===== src/rtl/instr_fetch_unit.sv =====
// Instruction fetch unit: sequential PC into a combinational ROM, with a small in-order buffer toward decode.
// Fetched word is visible at out_* one cycle later; with out_ready low the head holds and fetch stalls once the buffer is full.

module ifu_fifo #(
  parameter int W     = 64,
  parameter int DEPTH = 2
) (
  input  logic         clk,
  input  logic         rst_n,
  input  logic         flush,
  input  logic         push,
  input  logic [W-1:0] push_dat,
  input  logic         pop,
  output logic [W-1:0] head_dat,
  output logic         empty,
  output logic         full
);
  localparam int AW = $clog2(DEPTH);

  logic [W-1:0]  mem [DEPTH];
  logic [AW-1:0] wr_ptr;
  logic [AW-1:0] rd_ptr;
  logic [AW:0]   count;

  assign empty    = (count == '0);
  assign full     = (count == (AW+1)'(DEPTH));
  assign head_dat = mem[rd_ptr];

  always_ff @(posedge clk) begin
    if (push) begin
      mem[wr_ptr] <= push_dat;
    end
  end

  // DEPTH is a power of two, so the pointers wrap naturally.
  always_ff @(posedge clk or negedge rst_n) begin
    if (!rst_n) begin
      wr_ptr <= '0;
      rd_ptr <= '0;
      count  <= '0;
    end else if (flush) begin
      wr_ptr <= '0;
      rd_ptr <= '0;
      count  <= '0;
    end else begin
      if (push) begin
        wr_ptr <= wr_ptr + 1'b1;
      end
      if (pop) begin
        rd_ptr <= rd_ptr + 1'b1;
      end
      count <= count + (AW+1)'(push) - (AW+1)'(pop);
    end
  end
endmodule

module instr_fetch_unit #(
  parameter logic [31:0] RESET_PC  = 32'h0000_0000,
  parameter int          BUF_DEPTH = 2
) (
  input  logic        clk,
  input  logic        rst_n,
  input  logic        fetch_en,
  output logic [31:0] imem_addr,
  input  logic [31:0] imem_data,
  input  logic        redirect_valid,
  input  logic [31:0] redirect_pc,
  output logic        out_valid,
  output logic [31:0] out_instr,
  output logic [31:0] out_pc,
  input  logic        out_ready,
  output logic [31:0] fetch_cnt
);
  typedef enum logic {IDLE, RUN} state_t;

  typedef struct packed {
    logic [31:0] pc;
    logic [31:0] instr;
  } ent_t;

  state_t      state_q;
  state_t      state_d;
  logic [31:0] pc_q;
  logic        push;
  logic        pop;
  logic        buf_empty;
  logic        buf_full;
  ent_t        push_ent;
  ent_t        head_ent;
  logic        unused_pc_lsb;

  assign unused_pc_lsb = ^redirect_pc[1:0];

  assign imem_addr = pc_q;
  assign out_valid = !buf_empty;
  assign pop       = out_valid && out_ready;
  assign out_pc    = head_ent.pc;
  assign out_instr = head_ent.instr;

  always_ff @(posedge clk or negedge rst_n) begin
    if (!rst_n) begin
      state_q <= IDLE;
    end else begin
      state_q <= state_d;
    end
  end

  // A full buffer still accepts a push when the head leaves in the same cycle.
  always_comb begin
    state_d = state_q;
    push    = 1'b0;
    case (state_q)
      IDLE: begin
        if (fetch_en) begin
          state_d = RUN;
        end
      end
      RUN: begin
        push = fetch_en && !redirect_valid && (!buf_full || pop);
        if (!fetch_en) begin
          state_d = IDLE;
        end
      end
      default: state_d = IDLE;
    endcase
  end

  always_comb begin
    push_ent       = '0;
    push_ent.pc    = pc_q;
    push_ent.instr = imem_data;
  end

  always_ff @(posedge clk or negedge rst_n) begin
    if (!rst_n) begin
      pc_q      <= {RESET_PC[31:2], 2'b00};
      fetch_cnt <= '0;
    end else begin
      if (redirect_valid) begin
        pc_q <= {redirect_pc[31:2], 2'b00};
      end else if (push) begin
        pc_q <= pc_q + 32'd4;
      end
      if (push) begin
        fetch_cnt <= fetch_cnt + 32'd1;
      end
    end
  end

  // Redirect flushes the buffer; a pop in the same cycle is still treated as accepted downstream.
  ifu_fifo #(
    .W     ($bits(ent_t)),
    .DEPTH (BUF_DEPTH)
  ) u_buf (
    .clk      (clk),
    .rst_n    (rst_n),
    .flush    (redirect_valid),
    .push     (push),
    .push_dat (push_ent),
    .pop      (pop),
    .head_dat (head_ent),
    .empty    (buf_empty),
    .full     (buf_full)
  );
endmodule


===== config.mk =====
export PLATFORM = asap7
export DESIGN_NAME = instr_fetch_unit
export DESIGN_NICKNAME = d
export VERILOG_FILES = /design/src/rtl/instr_fetch_unit.sv
export SDC_FILE = /design/constraint.sdc
export NUM_CORES = 1
export LEC_CHECK = 0
export BUFFER_PORTS_ARGS = -buffer_cell BUFx2_ASAP7_75t_R
export CORE_MARGIN = 1
export CORE_UTILIZATION = 50
export CORNER = TC
export DETAILED_ROUTE_END_ITERATION = 7
export PLACE_DENSITY = 0.85
export SYNTH_ARGS = -nofsm -noshare
export SYNTH_HDL_FRONTEND = slang
export SYNTH_SLANG_ARGS = --single-unit

===== constraint.sdc =====
# times in ps, capacitances in fF
create_clock -name clk -period 965 [get_ports clk]
set_clock_uncertainty 10 [all_clocks]
set_input_delay 0 -clock clk [delete_from_list [all_inputs] [get_ports clk]]
set_output_delay 0 -clock clk [all_outputs]
set_load 10 [all_outputs]

===== asap7_excerpts/config.mk =====
# Some lines of asap7/config.mk
# A value set with ?= is a default, which the design's own settings replace.
export DONT_USE_CELLS          = *x1p*_ASAP7* *xp*_ASAP7*
export DONT_USE_CELLS          += SDF* ICG*
export PLACE_DENSITY ?= 0.60
export MIN_ROUTING_LAYER       ?= M2
export MIN_CLK_ROUTING_LAYER   ?= M4
export MAX_ROUTING_LAYER       ?= M7

===== asap7_excerpts/tech.lef =====
# Some lines of asap7/lef/asap7_tech_1x_201209.lef
LAYER M2
  TYPE ROUTING ;
  DIRECTION HORIZONTAL ;
  WIDTH 0.018 ;
  PITCH 0.045 0.036 ;
END M2
LAYER M3
  TYPE ROUTING ;
  DIRECTION VERTICAL ;
  PITCH 0.036 ;
  WIDTH 0.018 ;
END M3
LAYER M4
  TYPE ROUTING ;
  DIRECTION HORIZONTAL ;
  PITCH 0.048 ;
  WIDTH 0.024 ;
END M4
LAYER M5
  TYPE ROUTING ;
  DIRECTION VERTICAL ;
  PITCH 0.048 ;
  WIDTH 0.024 ;
END M5
LAYER M6
  TYPE ROUTING ;
  DIRECTION HORIZONTAL ;
  PITCH 0.064 ;
  WIDTH 0.032 ;
END M6
LAYER M7
  TYPE ROUTING ;
  DIRECTION VERTICAL ;
  PITCH 0.064 ;
  WIDTH 0.032 ;
  TYPE ROUTING ;
  DIRECTION VERTICAL ;
END M7
# Some lines of asap7/lef/asap7sc7p5t_28_R_1x_220121a.lef
SITE asap7sc7p5t
  CLASS CORE ;
  SIZE 0.054 BY 0.270 ;
END asap7sc7p5t

===== asap7_excerpts/setRC.tcl =====
# Some lines of asap7/setRC.tcl
# kohm/um and fF/um, for estimates until the routed wires are extracted.
set_layer_rc -layer M2 -resistance 4.62311E-02 -capacitance 1.84542E-01
set_layer_rc -layer M3 -resistance 3.63251E-02 -capacitance 1.53955E-01
set_layer_rc -layer M4 -resistance 2.03083E-02 -capacitance 1.89434E-01
set_layer_rc -layer M5 -resistance 1.93005E-02 -capacitance 1.71593E-01
set_layer_rc -layer M6 -resistance 1.18619E-02 -capacitance 1.76146E-01
set_layer_rc -layer M7 -resistance 1.25311E-02 -capacitance 1.47030E-01
set_wire_rc -signal -resistance 3.23151E-02 -capacitance 1.73323E-01
set_wire_rc -clock -resistance 5.13971E-02 -capacitance 1.44549E-01

===== asap7_excerpts/cells.lib =====
/* Excerpt of the cell library that the flow read, with its values unchanged. It holds, for a
   selection of cell families, the type with the most total area after synthesis of the first run.
   Some cells of the worst setup path after synthesis of the first run are included. Some of that
   path's arcs have their delay table, in full. All files have the units and conditions of the
   first. Everything else is left out. */
/* asap7/lib/NLDM/asap7sc7p5t_AO_RVT_TT_nldm_211120.lib.gz */
library (asap7sc7p5t_AO_RVT_TT_nldm_211120) {
  delay_model : table_lookup;
  capacitive_load_unit (1,ff);
  leakage_power_unit : "1pW";
  time_unit : "1ps";
  voltage_unit : "1V";
  nom_temperature : 25;
  nom_voltage : 0.7;
  operating_conditions (PVT_0P7V_25C) {
    process : 1;
    temperature : 25;
    voltage : 0.7;
  }
  cell (AO21x1_ASAP7_75t_R) {
    area : 0.08748;
    leakage_power () {
      value : 121.333;
    }
    pin (Y) {
      direction : output;
      function : "(A1 * A2) + (B)";
    }
    pin (A1) {
      direction : input;
      capacitance : 0.556025;
    }
    pin (A2) {
      direction : input;
      capacitance : 0.57002;
    }
    pin (B) {
      direction : input;
      capacitance : 0.570737;
    }
  }
}
/* asap7/lib/NLDM/asap7sc7p5t_INVBUF_RVT_TT_nldm_220122.lib.gz */
library (asap7sc7p5t_INVBUF_RVT_TT_nldm_211120) {
  cell (INVx1_ASAP7_75t_R) {
    area : 0.04374;
    leakage_power () {
      value : 51.1588;
    }
    pin (Y) {
      direction : output;
      function : "!A";
    }
    pin (A) {
      direction : input;
      capacitance : 0.619928;
    }
  }
}
/* asap7/lib/NLDM/asap7sc7p5t_OA_RVT_TT_nldm_211120.lib.gz */
library (asap7sc7p5t_OA_RVT_TT_nldm_211120) {
  cell (OA21x2_ASAP7_75t_R) {
    area : 0.10206;
    leakage_power () {
      value : 177.822;
    }
    pin (Y) {
      direction : output;
      function : "(A1 * B) + (A2 * B)";
    }
    pin (A1) {
      direction : input;
      capacitance : 0.554684;
    }
    pin (A2) {
      direction : input;
      capacitance : 0.584891;
    }
    pin (B) {
      direction : input;
      capacitance : 0.572654;
    }
  }
}
/* asap7/lib/NLDM/asap7sc7p5t_SEQ_RVT_TT_nldm_220123.lib */
library (asap7sc7p5t_SEQ_RVT_TT_nldm_220123) {
  lu_table_template (delay_template_7x7) {
    variable_1 : input_net_transition;
    variable_2 : total_output_net_capacitance;
  }
  cell (DFFASRHQNx1_ASAP7_75t_R) {
    area : 0.37908;
    pin (QN) {
      direction : output;
      function : "IQN";
      timing () {
        related_pin : "CLK";
        timing_sense : non_unate;
        timing_type : rising_edge;
        cell_fall (delay_template_7x7) {
          index_1 ("5, 10, 20, 40, 80, 160, 320");
          index_2 ("0.72, 1.44, 2.88, 5.76, 11.52, 23.04, 46.08");
          values ( \
            "52.3163, 58.133, 67.2161, 80.6453, 102.26, 141.037, 216.121", \
            "54.0278, 59.8579, 68.9454, 82.3745, 103.994, 142.767, 217.848", \
            "57.3852, 63.2169, 72.3062, 85.7377, 107.359, 146.133, 221.215", \
            "63.0432, 68.8819, 77.9739, 91.4094, 113.046, 151.79, 226.828", \
            "71.2421, 77.1001, 86.1947, 99.6339, 121.274, 160.028, 235.072", \
            "82.509, 88.3227, 97.4044, 110.844, 132.466, 171.227, 246.26", \
            "97.6352, 103.419, 112.47, 125.896, 147.549, 186.348, 261.403" \
          );
        }
      }
    }
    pin (CLK) {
      direction : input;
      capacitance : 0.462899;
    }
    pin (D) {
      direction : input;
      capacitance : 0.561679;
    }
    pin (RESETN) {
      direction : input;
      capacitance : 0.73979;
    }
    pin (SETN) {
      direction : input;
      capacitance : 1.07945;
    }
    ff (IQN,IQNN) {
      clear : "!SETN";
      clocked_on : "CLK";
      next_state : "!D";
      preset : "!RESETN";
    }
  }
  cell (DFFHQNx1_ASAP7_75t_R) {
    area : 0.2916;
    leakage_power () {
      value : 229.737;
    }
    pin (QN) {
      direction : output;
      function : "IQN";
    }
    pin (CLK) {
      direction : input;
      capacitance : 0.474736;
    }
    pin (D) {
      direction : input;
      capacitance : 0.558822;
    }
    ff (IQN,IQNN) {
      clocked_on : "CLK";
      next_state : "!D";
    }
  }
}
/* asap7/lib/NLDM/asap7sc7p5t_SIMPLE_RVT_TT_nldm_211120.lib.gz */
library (asap7sc7p5t_SIMPLE_RVT_TT_nldm_211120) {
  lu_table_template (delay_template_7x7_x1) {
    variable_1 : input_net_transition;
    variable_2 : total_output_net_capacitance;
  }
  cell (NAND2x1_ASAP7_75t_R) {
    area : 0.08748;
    leakage_power () {
      value : 91.2355;
    }
    pin (Y) {
      direction : output;
      function : "(!A) + (!B)";
    }
    pin (A) {
      direction : input;
      capacitance : 0.990183;
    }
    pin (B) {
      direction : input;
      capacitance : 0.990331;
    }
  }
  cell (NAND3x1_ASAP7_75t_R) {
    area : 0.16038;
    pin (Y) {
      direction : output;
      function : "(!A) + (!B) + (!C)";
      timing () {
        related_pin : "B";
        timing_sense : negative_unate;
        timing_type : combinational;
        cell_rise (delay_template_7x7_x1) {
          index_1 ("5, 10, 20, 40, 80, 160, 320");
          index_2 ("0.72, 1.44, 2.88, 5.76, 11.52, 23.04, 46.08");
          values ( \
            "12.3234, 15.3164, 21.1702, 32.6901, 55.561, 101.197, 192.364", \
            "13.9522, 16.9927, 22.8846, 34.4441, 57.318, 102.925, 194.118", \
            "17.5412, 20.597, 26.4551, 37.9972, 61.0096, 106.572, 197.652", \
            "23.6048, 27.4735, 33.9196, 45.5237, 68.3281, 114.505, 205.377", \
            "32.4495, 37.5574, 46.3341, 60.4061, 83.6581, 129.042, 219.714", \
            "45.3231, 52.1617, 63.9104, 83.2583, 112.922, 159.861, 249.622", \
            "64.6074, 73.8031, 90.1958, 115.506, 156.452, 217.537, 311.39" \
          );
        }
      }
    }
    pin (A) {
      direction : input;
      capacitance : 1.29358;
    }
    pin (B) {
      direction : input;
      capacitance : 1.26033;
    }
    pin (C) {
      direction : input;
      capacitance : 1.208;
    }
  }
  cell (OR4x1_ASAP7_75t_R) {
    area : 0.10206;
    pin (Y) {
      direction : output;
      function : "(A) + (B) + (C) + (D)";
      timing () {
        related_pin : "D";
        timing_sense : positive_unate;
        timing_type : combinational;
        cell_fall (delay_template_7x7_x1) {
          index_1 ("5, 10, 20, 40, 80, 160, 320");
          index_2 ("0.72, 1.44, 2.88, 5.76, 11.52, 23.04, 46.08");
          values ( \
            "36.674, 40.7448, 47.3437, 58.3922, 78.1093, 115.792, 190.54", \
            "37.6846, 41.7428, 48.3407, 59.393, 79.099, 116.809, 191.546", \
            "39.549, 43.6281, 50.2253, 61.2706, 80.98, 118.685, 193.412", \
            "42.9612, 47.0284, 53.5922, 64.6341, 84.3385, 122.039, 196.768", \
            "47.8582, 52.0525, 58.8766, 70.0989, 89.9795, 127.712, 202.461", \
            "54.7942, 59.236, 66.3184, 77.8726, 98.0583, 136.125, 210.858", \
            "65.7483, 70.5089, 78.165, 90.1969, 110.737, 148.931, 224.166" \
          );
        }
      }
    }
    pin (A) {
      direction : input;
      capacitance : 0.596175;
    }
    pin (B) {
      direction : input;
      capacitance : 0.551855;
    }
    pin (C) {
      direction : input;
      capacitance : 0.547777;
    }
    pin (D) {
      direction : input;
      capacitance : 0.567232;
    }
  }
}

# --- Yosys cells after proc, flatten, opt, wreduce, memory -nomap -nowiden ---
# Memory sizes are Yosys's and may differ from the RTL's.
# Index checks and enable logic that the tools add are counted.
word_totals:
  ff_bits: 69
  ramBits: 128
  word_cells: 35
  mem_count: 1
mem_list:
  columns: ["name", "depth", "word_bits", "rd", "rd_clocked_by_memory_dff", "wr", "line_no", "source"]
  rows:
  - ["u_buf.mem", 2, 64, 1, 0, 1, "20", "logic [W-1:0] mem [DEPTH];"]
classes:
  n_addsub: 6
  eq_ne: 1
  n_mux: 11
  reduce_logical: 10
op_table:
  columns: ["op", "n"]
  rows:
  - ["$mux W32", 2]
  - ["$add A32 B1 Y32 const B", 1]
  - ["$add A32 B3 Y32 const B", 1]
  - ["$mux W1", 8]
  - ["$reduce_bool A2 Y1", 2]
  - ["$logic_and A1 B1 Y1", 3]
  - ["$logic_not A1 Y1", 3]
  - ["$add A1 B1 Y1 const B", 2]
  - ["$add A2 B1 Y2", 1]
  - ["$eq A2 B2 Y1 const B", 1]
  - ["$logic_not A2 Y1", 1]
  - ["$mux W2", 1]
  - ["$sub A2 B1 Y2", 1]
  - ["$logic_or A1 B1 Y1", 1]

# --- Depth between registers and ports, before layout ---
# Gate-level depths: netlist of the first run.
depth:
  ltp_word: 9
  mapped_depth: 8
  ltp_nobuf: 5

# --- By module ---
# Synthesis of the first run repeated with hierarchy kept, for this count alone.
unflattened:
  hier_cells: 1047
  hier_area_um2: 138.889
by_module_without_submodules:
  columns: ["mod", "n_inst", "cells_per_inst", "area_each_um2", "seq_area_each_um2"]
  rows:
  - ["ifu_fifo", 1, 654, 84.433, 38.841]
  - ["instr_fetch_unit", 1, 393, 54.456, 23.882]

# --- Least setup slack after synthesis of the first run ---
# Ideal clock, no wire load.
synth_timing:
  path_type: "reg-to-reg"
  startpoint: "register pc_q[10] (netlist: imem_addr[10])"
  endpoint: "register pc_q[31] (netlist: imem_addr[31])"
  setup_time_ps: 27.0
  t_arrival_ps: 309.4
  required_time_ps: 928.0
  setup_slack_ps: 618.6
  stages_incl_launch_ff: 6
  path_buffers: 0
  period_less_slack_ps: 346.4
  path_cell_list: "DFFASRHQNx1 OR5x1 OR3x1 OR5x1 OR4x1 NAND3x1"
synth_via:
  elab_chain_cells: 3
synth_lines:
  columns: ["element", "line_no", "source"]
  rows:
  - ["start, declared", "83", "logic [31:0] pc_q;"]
  - ["start signal, assigned", "136", "pc_q <= {RESET_PC[31:2], 2'b00};"]
  - ["start signal, assigned", "140", "pc_q <= {redirect_pc[31:2], 2'b00};"]
  - ["start signal, assigned", "142", "pc_q <= pc_q + 32'd4;"]
  - ["$add A32 B3 Y32", "142", null]
  - ["$mux W32", "141", "end else if (push) begin"]
  - ["$mux W32", "139", "if (redirect_valid) begin"]
# No other way between the ends. The select of a mux whose other input is x is not followed.
# A chain may end at the register's enable or synchronous reset.

# --- Final worst setup path of the first run ---
layout_timing:
  startpoint: "register u_buf.count[1]"
  endpoint: "register pc_q[19] (netlist: imem_addr[19])"
layout_via:
  elab_chain_cells: 7
layout_lines:
  columns: ["element", "line_no", "source"]
  rows:
  - ["start, declared", "23", "logic [AW:0] count;"]
  - ["start signal, assigned", "52", "count <= count + (AW+1)'(push) - (AW+1)'(pop);"]
  - ["$logic_not A2 Y1", "25", "assign empty = (count == '0);"]
  - ["$logic_not A1 Y1", "95", "assign out_valid = !buf_empty;"]
  - ["$logic_and A1 B1 Y1", "96", "assign pop = out_valid && out_ready;"]
  - ["$logic_or A1 B1 Y1 *", "119", "push = fetch_en && !redirect_valid && (!buf_full || pop);"]
  - ["$logic_and A1 B1 Y1 *", "119", null]
  - ["$mux W1 *", "112", "case (state_q)"]
  - ["$reduce_bool A2 Y1 (no line) *", null, null]
# Mark *: on every way between the ends. The rest lies on a longest branch, timed or not.

# --- Use of the excerpt's cells after synthesis of the first run ---
synth_cell_usage:
  columns: ["cell_type", "n", "area_um2"]
  rows:
  - ["DFFHQNx1", 124, 36.158]
  - ["DFFASRHQNx1", 67, 25.398]
  - ["OA21x2", 159, 16.228]
  - ["NAND2x1", 160, 13.997]
  - ["INVx1", 137, 5.992]
  - ["AO21x1", 67, 5.861]
  - ["OR4x1", 37, 3.776]
  - ["NAND3x1", 1, 0.160]
  - ["types not in the excerpt (25)", 269, 27.235]
  - ["all cells", 1021, 134.807]

# --- Slew, load and delay along the worst setup path after synthesis of the first run ---
# Ideal clock, no wire load.
synth_path_start:
  path_type: "reg-to-reg"
  launch_clock_arrival_ps: 0.0
synth_path_arcs:
  columns: ["cell_type", "pins", "edge_in_out", "input_slew_ps", "fanout", "output_load_fF", "arc_delay_ps", "t_out_ps"]
  rows:
  - ["DFFASRHQNx1", "CLK->QN", "rise->fall", 0.0, 7, 4.49, 73.0, 73.0]
  - ["OR5x1", "B->Y", "fall->fall", 48.4, 6, 3.75, 64.9, 137.9]
  - ["OR3x1", "B->Y", "fall->fall", 37.5, 5, 2.71, 43.8, 181.7]
  - ["OR5x1", "E->Y", "fall->fall", 25.5, 5, 4.00, 65.7, 247.4]
  - ["OR4x1", "D->Y", "fall->fall", 38.8, 1, 1.21, 45.5, 292.9]
  - ["NAND3x1", "B->Y", "fall->rise", 18.9, 1, 0.56, 16.5, 309.4]
synth_capture:
  t_arrival_ps: 309.4
  required_time_ps: 928.0
  setup_slack_ps: 618.6

==> results.txt, run 1 <==
CTS Root Cell: BUFx4
# IOs: 198
TNS Setup: 0 ps
Synth top area cells: DFFHQNx1, DFFASRHQNx1, OA21x2
Fin crit period: 464.6 ps
Crit start category: flop
Yosys reg bits: 191
Fin nets: 1621
Relative slew slack: 0.2090
Routability congestion estimate: 0.5547
Required time worst endpoint: 1033 ps
Fin. max-slew vios: 0
Number of buffers created by CTS: 17
Peak VDD IR: 2.508 mV
Worst path slowest cell: NOR2x1
Ys flop type: DFFHQNx1
Number of gates resized after CTS: 0
Static Leak: 142.2 nW
# DRC: 0
Top-area cell type share of the netlist area: 0.2682
Seq/Total Area, Yosys: 0.4566
R2R depth: 6
Measured slew at the worst slew-check pin: 253.1 ps
Status: completed
Max Buffers Root-to-Sink: 2
XOR/XNOR Fraction of Synth Area: 0.03580
Vias: 11.23k
Simple-gate portion of the synthesized area: 0.2251
Clock latency on the worst-skew pair: 89 ps
Final WL: 3237 µm
Worst R2R Start: u_buf.count[1]$_DFF_PN0_
Main combinational cell family by area after synthesis: simple AND/OR/NAND/NOR gates
DIE AREA: 339.3 µm²
Post-Syn Area: 134.8 µm²
Post-CTS setup buffer count: 0
Diodes inserted: 0
Yosys cell types: 33
Worst Hold Endpoint: imem_addr[21]$_DFFE_PN0P_
CP Buf/Inv Count: 2
First-pass GRT wire length: 5026 µm
Critical path arrival: 533 ps
Final setup violation count: 0
H-tree levels: 4
Share of cells above drive strength 1: 0.5022
FF-to-FF End: imem_addr[19]$_DFFE_PN0P_
Starting Density: 0.5086
Max_cap viols: 0
Crit-path max cell delay: 125 ps
Synth async-reset ratio: 0.3508
Rows: 60
Detailed Place HPWL: 1938 µm
Post-route ant nets: 0
Crit path cell chain: INVx1, AND3x1, NOR2x1, OA211x2, OR3x1, BUFx2
CTS sink cnt: 191
DR pass1 iterations: 4
Crit path kind: flop to flop
Avg Cell Area, Syn: 0.1320 µm²
Clock transition at path regs: 19 ps
Final hold viol count: 0
Vias/cell: 6.666
Cell count after synthesis: 1021
WHS Path Cells: 8
Period Utilization, post-route: 0.4814
Fmax achieved: 2153 MHz
Vias in the first global route: 10.40k
Synth-to-Final Area Change: 33.66%
Power Dens Cells: 4531 mW/mm²
Die W: 18.42 µm
Unrepaired setup endpoints after global routing: false
Drt initial violations: 233
Tot GR Track Use: 0.1111
Commonest cells post-synth: NAND2x1, OA21x2, INVx1, DFFHQNx1
Post-synthesis compound-gate area fraction: 0.2010
Hold crit path type: primary input to flop
Yosys Warn Count: 1
Count leader, synth: NAND2x1
Synth area leader: DFFHQNx1
Critical-path maximum fanout: 33
I/O Buffers: 191
Gr ovfl total: 0
Largest net degree at the start of global routing: 113
Setup crit end kind: flop
Die H: 18.42 µm
Hold path startpoint: redirect_pc[21]
Adder and majority gate portion of the synthesized area: 0
Worst reg2reg setup slack: 500 ps
Routed len/inst: 1.921 µm
Final core utilization: 0.6798
CTS tree: built
Crit path max-delay family: simple AND/OR/NAND/NOR gates
Core Region: 265.1 µm²
[power breakdown]
part	switching (mW)	internal, mW	total, mW
Combinational	0.182	0.125	0.307
Clock	0.102	0.0840	0.186
Sequential	0.0345	0.289	0.323
Total	0.318	0.498	0.816
[worst reg2reg max path, delay by kind of cell, from the launching register on]
kind | cells | stage delay, ps
buffers and inverters | 2 | 41
flip-flops | 1 | 76
AND/OR/NAND/NOR | 3 | 237
AO/OA/AOI/OAI | 1 | 93
[cells by family (layout without fill, tap and decap cells)]
logic type / after synthesis / count (layout)
AO/OA/AOI/OAI: 265 / 265
XOR/XNOR: 30 / 30
buffers and inverters: 203 / 678
flip-flops: 191 / 191
other: 2 / 71
AND/OR/NAND/NOR: 330 / 330
[flip-flops by register name, summed over array words and instances, names as in the netlist]
register	cells
u_buf.mem	124
fetch_cnt	32
imem_addr	30
u_buf.count	2
state_q	1
u_buf.rd_ptr	1
u_buf.wr_ptr	1
[what timing repair did]
action / in CTS / in global routing
hold buffers: 275 / 38
setup endpoints to repair: 0 / 0
endpoints found under the hold margin: 166 / 81
[how the worst max path moves through the flow]
stage / startpoint / endpoint / slack (ps) / depth (start not counted)
CTS: u_buf.count[1]$_DFF_PN0_ / imem_addr[14]$_DFFE_PN0P_ / 526 / 7
finish: u_buf.count[1]$_DFF_PN0_ / imem_addr[19]$_DFFE_PN0P_ / 500 / 6
global placement: u_buf.count[1]$_DFF_PN0_ / imem_addr[19]$_DFFE_PN0P_ / 538 / 5
floorplan: imem_addr[10]$_DFFE_PN0P_ / imem_addr[31]$_DFFE_PN0P_ / 619 / 5
global route: u_buf.count[1]$_DFF_PN0_ / imem_addr[19]$_DFFE_PN0P_ / 487 / 6
detailed placement: u_buf.count[1]$_DFF_PN0_ / imem_addr[19]$_DFFE_PN0P_ / 535 / 5
[routing by layer]
layer	routed length, µm	GRT usage	up-vias
M3	1667	0.2375	765
M2	1104	0.2415	5990
M4	354	0.03582	131
M1	-	-	4343
M7	1	0	-
M6	0	0	2
M5	109	0.02650	2
[area by class of cell]
type	instances	area, µm²
fillers	1204	84.88
multi-input cells	625	62.26
flip-flops and latches	191	61.56
repair buffers	509	37.46
inverters	137	5.992
well taps	120	3.499
clock buffers	17	3.368
tie cells	71	3.106
clock inverters	15	2.945
[cells in the final DEF (no fill, tap or decap), types with 6 or more instances in the layout]
master / count
BUFx2: 503
NAND2x1: 160
OA21x2: 159
INVx1: 138
DFFHQNx1: 124
AO21x1: 67
DFFASRHQNx1: 67
TIEHIx1: 67
AND2x2: 40
OR4x1: 37
OR3x1: 36
XNOR2x2: 29
BUFx10: 16
OR2x2: 15
NOR2x1: 14
AO32x1: 13
OR5x1: 12
AO221x1: 8
NOR3x1: 6
[stage by stage]
stage	hold WS (ps)	cell area, µm²	instances	total power, mW	setup WS (ps)
floorplan	-31.16	137.8	1090	0.5555	618.6
global placement	0.2658	150.9	1340	0.6006	538.3
detailed placement	0.3772	150.9	1340	0.6036	534.8
CTS	-58.79	177.3	1647	0.8104	526.0
global route	0.4945	180.2	1685	0.8369	486.9
finish	4.280	180.2	1685	0.8165	500.4
Power figures use the tool's default switching activity.
==> run 2, diff against run 1 <==
- clock period: 965 -> 487 ps (I/O delays scaled with it)
==> run 2 against run 1 <==
  * Non-clock buffer count up 3
  * Core utilization rose by 0.35 points
  * Flip-flop and latch count unchanged
  * Final cell count increased by 0.18%
  * Sequential share of layout area is 0.18 points lower
  * Maximum frequency rose by 10%
  * Via count is 1.2% higher
==> results.txt, run 2 (synthesis results as in run 1) <==
Status: completed
Final hold viol count: 0
# DRC: 0
FILL cells: 1207
Routed length on M3: 1662 µm
Largest Register: u_buf.mem
Commonest non-fill, non-tap cell in the layout: BUFx2
Final WL: 3267 µm
Gr ovfl total: 0
DR pass1 iterations: 5
Wl on M2: 1098 µm
Die H: 18.42 µm
Peak VDD IR: 5.046 mV
Setup crit end kind: flop
DIE AREA: 339.3 µm²
Area post-placement: 151.5 µm²
Tot GR Track Use: 0.1139
Crit path kind: flop to flop
M4 wire length: 385 µm
Rows: 60
Footprint of the multi-input gates: 62.26 µm²
Routability congestion estimate: 0.5573
First-pass GRT wire length: 5152 µm
Critical path arrival: 490 ps
Placed Instances: 1344
Required time worst endpoint: 556 ps
Post-route ant nets: 0
H-tree levels: 4
Final setup violation count: 0
Fin nets: 1624
Power Dens Cells: 8996 mW/mm²
Most frequent cells in the layout: BUFx2, NAND2x1, OA21x2
# IOs: 198
Measured slew at the worst slew-check pin: 233.8 ps
Crit start category: flop
Vias in the first global route: 10.54k
Period Utilization, post-route: 0.8633
TNS Setup: 0 ps
Layout Cells excl Fill: 1688
Critical-path maximum fanout: 23
Fmax achieved: 2379 MHz
Static Leak: 143.4 nW
CTS Root Cell: BUFx4
Post-CTS setup buffer count: 0
Register area: 61.56 µm²
CTS sink cnt: 191
Synth-to-Final Area Change: 34.35%
CTS tree: built
Number of buffers created by CTS: 17
Detailed Place HPWL: 1941 µm
Vias: 11.37k
Diodes inserted: 0
Fin. max-slew vios: 0
Max Buffers Root-to-Sink: 2
Largest net degree at the start of global routing: 125
Relative slew slack: 0.2695
Hold crit path type: primary input to flop
Routed len/inst: 1.935 µm
Die W: 18.42 µm
Drt initial violations: 250
Clock transition at path regs: 24 ps
Fin crit period: 420.4 ps
Final Instance Area: 181.1 µm²
Unrepaired setup endpoints after global routing: false
Max_cap viols: 0
Max reg flops: 124
Core Region: 265.1 µm²
Vias/cell: 6.738
Starting Density: 0.5086
Clock latency on the worst-skew pair: 89 ps
I/O Buffers: 191
Share of cells above drive strength 1: 0.5038
==> run 2: area by class of cell <==
cell class | instances | area share
Tap cell | 120 | 0.01932
Sequential cell | 191 | 0.3399
Tie cell | 71 | 0.01715
Clock buffer | 18 | 0.01972
Clock inverter | 14 | 0.01835
Multi-Input combinational cell | 625 | 0.3437
Inverter | 137 | 0.03309
Timing Repair Buffer | 512 | 0.2087
==> run 2: worst max-delay path, cell delays in order (launching register included) <==
cell	delay, ps
DFFASRHQNx1	76
INVx1	21
AND3x1	80
NOR2x1	79
BUFx6f	46
AO32x1	34
BUFx2	20
AO21x1	23
BUFx2	20
==> run 2: layer usage <==
| layer | global-route usage | part of all wire |
|---|---|---|
| M7 | 0 | 0 |
| M6 | 0 | 0 |
| M5 | 0.02957 | 0.037 |
| M4 | 0.03810 | 0.12 |
| M3 | 0.2396 | 0.51 |
| M2 | 0.2488 | 0.34 |
==> run 2: path summary, 6_finish.rpt <==
path / slack [ps] / start / depth (start not counted) / endpoint
worst min-delay path: 4 / redirect_pc[26] / 7 / imem_addr[26]$_DFFE_PN0P_
worst max-delay path: 67 / u_buf.count[1]$_DFF_PN0_ / 8 / imem_addr[16]$_DFFE_PN0P_
max in group asynchronous: 395 / rst_n / 5 / fetch_cnt[29]$_DFFE_PN0P_
worst max register to register: 67 / u_buf.count[1]$_DFF_PN0_ / 8 / imem_addr[16]$_DFFE_PN0P_
worst min register to register: 55 / u_buf.mem[1][23]$_DFFE_PP_ / 2 / u_buf.mem[1][23]$_DFFE_PP_
min in group asynchronous: 7 / rst_n / 5 / imem_addr[27]$_DFFE_PN0P_
==> run 2: report_power, final <==
part / internal [mW] / leakage (nW) / switching (mW)
clock network: 0.175 / 7.58 / 0.205
logic: 0.248 / 96.0 / 0.361
registers: 0.572 / 39.8 / 0.0684
==> run 2: per-stage QoR <==
step	setup WS [ps]	hold slack, ps	power [mW]	util
after floorplan	140.6	-31.16	1.101	-
after global placement	111.0	0.5064	1.191	0.5715
after detailed placement	103.3	0.2119	1.196	0.5715
final	66.58	4.302	1.629	0.6833
after global routing	59.69	1.029	1.670	0.6833
after CTS	78.53	-58.71	1.617	0.6737
==> run 2: repair_timing <==
item | in CTS | in global routing
endpoints found under the hold margin | 149 | 63
hold buffers | 277 | 35
resized for setup | 0 | 0
==> run 3, diff against run 2 <==
- HOLD_SLACK_MARGIN: unset -> 8.0
==> run 3 against run 2 <==
  * Cell area is 1.9% higher
  * Critical path depth unchanged
  * Worst setup slack lost 1.2 ps
  * First-iteration DRC count up 20%
  * Power grew 0.63%
  * Die area unchanged
  * Global-route usage rose by 0.097 points
  * Maximum frequency fell by 0.29%
  * Sequential power about the same
  * Hold slack improved by 6.3 ps
  * Routed wire length up 5.0%
  * Largest power group unchanged
==> results.txt, run 3 (synthesis results as in run 1) <==
Status: completed
Max Buffers Root-to-Sink: 2
Crit path cell chain: INVx1, AND3x1, NOR2x1, BUFx6f, AO32x1, BUFx2, AO21x1, BUFx2
Critical-path maximum fanout: 23
Required time worst endpoint: 557 ps
Most frequent cells in the layout: BUFx2, NAND2x1, OA21x2
Detailed Place HPWL: 1941 µm
Measured slew at the worst slew-check pin: 234.6 ps
Power Dens Cells: 8886 mW/mm²
Vias: 11.73k
Drt initial violations: 301
Crit-path max cell delay: 81 ps
Core Region: 265.1 µm²
Number of buffers created by CTS: 17
Synth-to-Final Area Change: 36.86%
Unrepaired setup endpoints after global routing: false
CTS Root Cell: BUFx4
Max reg flops: 124
Layout Cells excl Fill: 1733
CTS sink cnt: 191
Clock latency on the worst-skew pair: 88 ps
Period Utilization, post-route: 0.8658
Diodes inserted: 0
Hold crit path type: primary input to flop
DR pass1 iterations: 4
Largest net degree at the start of global routing: 125
Max_cap viols: 0
Switching Fraction: 0.3896
Power Total: 1.640 mW
Commonest non-fill, non-tap cell in the layout: BUFx2
Final hold viol count: 0
Fin crit period: 421.7 ps
Number of gates resized after CTS: 0
Vias in the first global route: 10.59k
Share of cells above drive strength 1: 0.5177
DIE AREA: 339.3 µm²
Critical path arrival: 491 ps
Gr ovfl total: 0
CTS tree: built
Die H: 18.42 µm
Placed Instances: 1344
Vias/cell: 6.769
Final setup violation count: 0
Rows: 60
Routability congestion estimate: 0.5573
Peak VDD IR: 5.263 mV
Tot GR Track Use: 0.1148
# DRC: 0
Hold WS: 10.56 ps
Fin. max-slew vios: 0
Internal: 1.001 mW
Psw: 0.6388 mW
Clock transition at path regs: 20 ps
Fmax achieved: 2372 MHz
Routed len/inst: 1.979 µm
First-pass GRT wire length: 5167 µm
Final WS setup: 65.34 ps
Setup crit end kind: flop
Post-route ant nets: 0
Final WL: 3429 µm
TNS Setup: 0 ps
Crit start category: flop
Reg power frac: 0.391
Starting Density: 0.5086
H-tree levels: 4
Logic pwr share: 0.377
# IOs: 198
Crit path kind: flop to flop
Worst path slowest cell: AND3x1
Fin nets: 1669
Post-place setup slack: 103.3 ps
Crit-path most repeated cell: BUFx2
I/O Buffers: 191
Relative slew slack: 0.2670
Static Leak: 146.6 nW
Clock power share: 0.232
Largest Register: u_buf.mem
Die W: 18.42 µm
run 3: changes by cell type in the layout (fill, tap and decap cells not counted):
| cell | change |
|---|---|
| BUFx8 | +1 |
| BUFx2 | +44 |
run 3: path summary, 6_finish.rpt:
check                                           start                         end  slack [ps]  cells after the start
min in group asynchronous                       rst_n    imem_addr[5]$_DFFE_PN0P_          18                      8
min                                    redirect_pc[9]    imem_addr[9]$_DFFE_PN0P_          11                      7
max reg2reg                  u_buf.count[1]$_DFF_PN0_    imem_addr[4]$_DFFE_PN0P_          65                      8
max in group asynchronous                       rst_n   fetch_cnt[31]$_DFFE_PN0P_         321                      9
max                          u_buf.count[1]$_DFF_PN0_    imem_addr[4]$_DFFE_PN0P_          65                      8
min reg2reg                u_buf.mem[1][23]$_DFFE_PP_  u_buf.mem[1][23]$_DFFE_PP_          55                      2
run 3: final cells by class:
type	instances	area (µm²)
clock buffers	18	3.572
clock inverters	14	3.324
fillers	1159	80.57
inverters	137	5.992
multi-input cells	625	62.26
flip-flops and latches	191	61.56
well taps	120	3.499
tie cells	71	3.106
repair buffers	557	41.19
run 3: worst max-delay path: cells and delay by family (launching register included):
kind	cells	cell delay (ps)
compound gates	2	56
buf+inv	4	108
flops	1	76
simple gates	2	159
run 3: per-stage QoR:
| step | area [µm²] | utilization |
|---|---|---|
| after floorplan | 137.8 | - |
| after global placement | 151.5 | 0.5715 |
| after detailed placement | 151.5 | 0.5715 |
| after CTS | 178.6 | 0.6737 |
| after global routing | 184.5 | 0.6960 |
| final | 184.5 | 0.6960 |
run 3: power groups by stage:
stage / clock, mW / sequential [mW] / combinational (mW)
6_report: 0.380 / 0.641 / 0.618
5_1_grt: 0.396 / 0.645 / 0.638
3_5_place_dp: 0 / 0.653 / 0.543
4_1_cts: 0.382 / 0.639 / 0.596
2_1_floorplan: 0 / 0.642 / 0.458
3_3_place_gp: 0 / 0.651 / 0.540
run 3: repair_timing:
item                      4_1_cts  5_1_grt
hold endpoints to repair      152       86
hold buffers                  277       80
setup buffers                   0        0
run 3: routing by layer:
| layer | track usage | share of wire | up-vias | routed length [µm] |
|---|---|---|---|---|
| M7 | 0 | 0 | - | 0 |
| M6 | 0 | 0 | 0 | 0 |
| M5 | 0.03051 | 0.041 | 0 | 141 |
| M4 | 0.03753 | 0.11 | 149 | 391 |
| M3 | 0.2430 | 0.51 | 910 | 1749 |
| M2 | 0.2494 | 0.33 | 6233 | 1146 |
| M1 | - | - | 4438 | - |
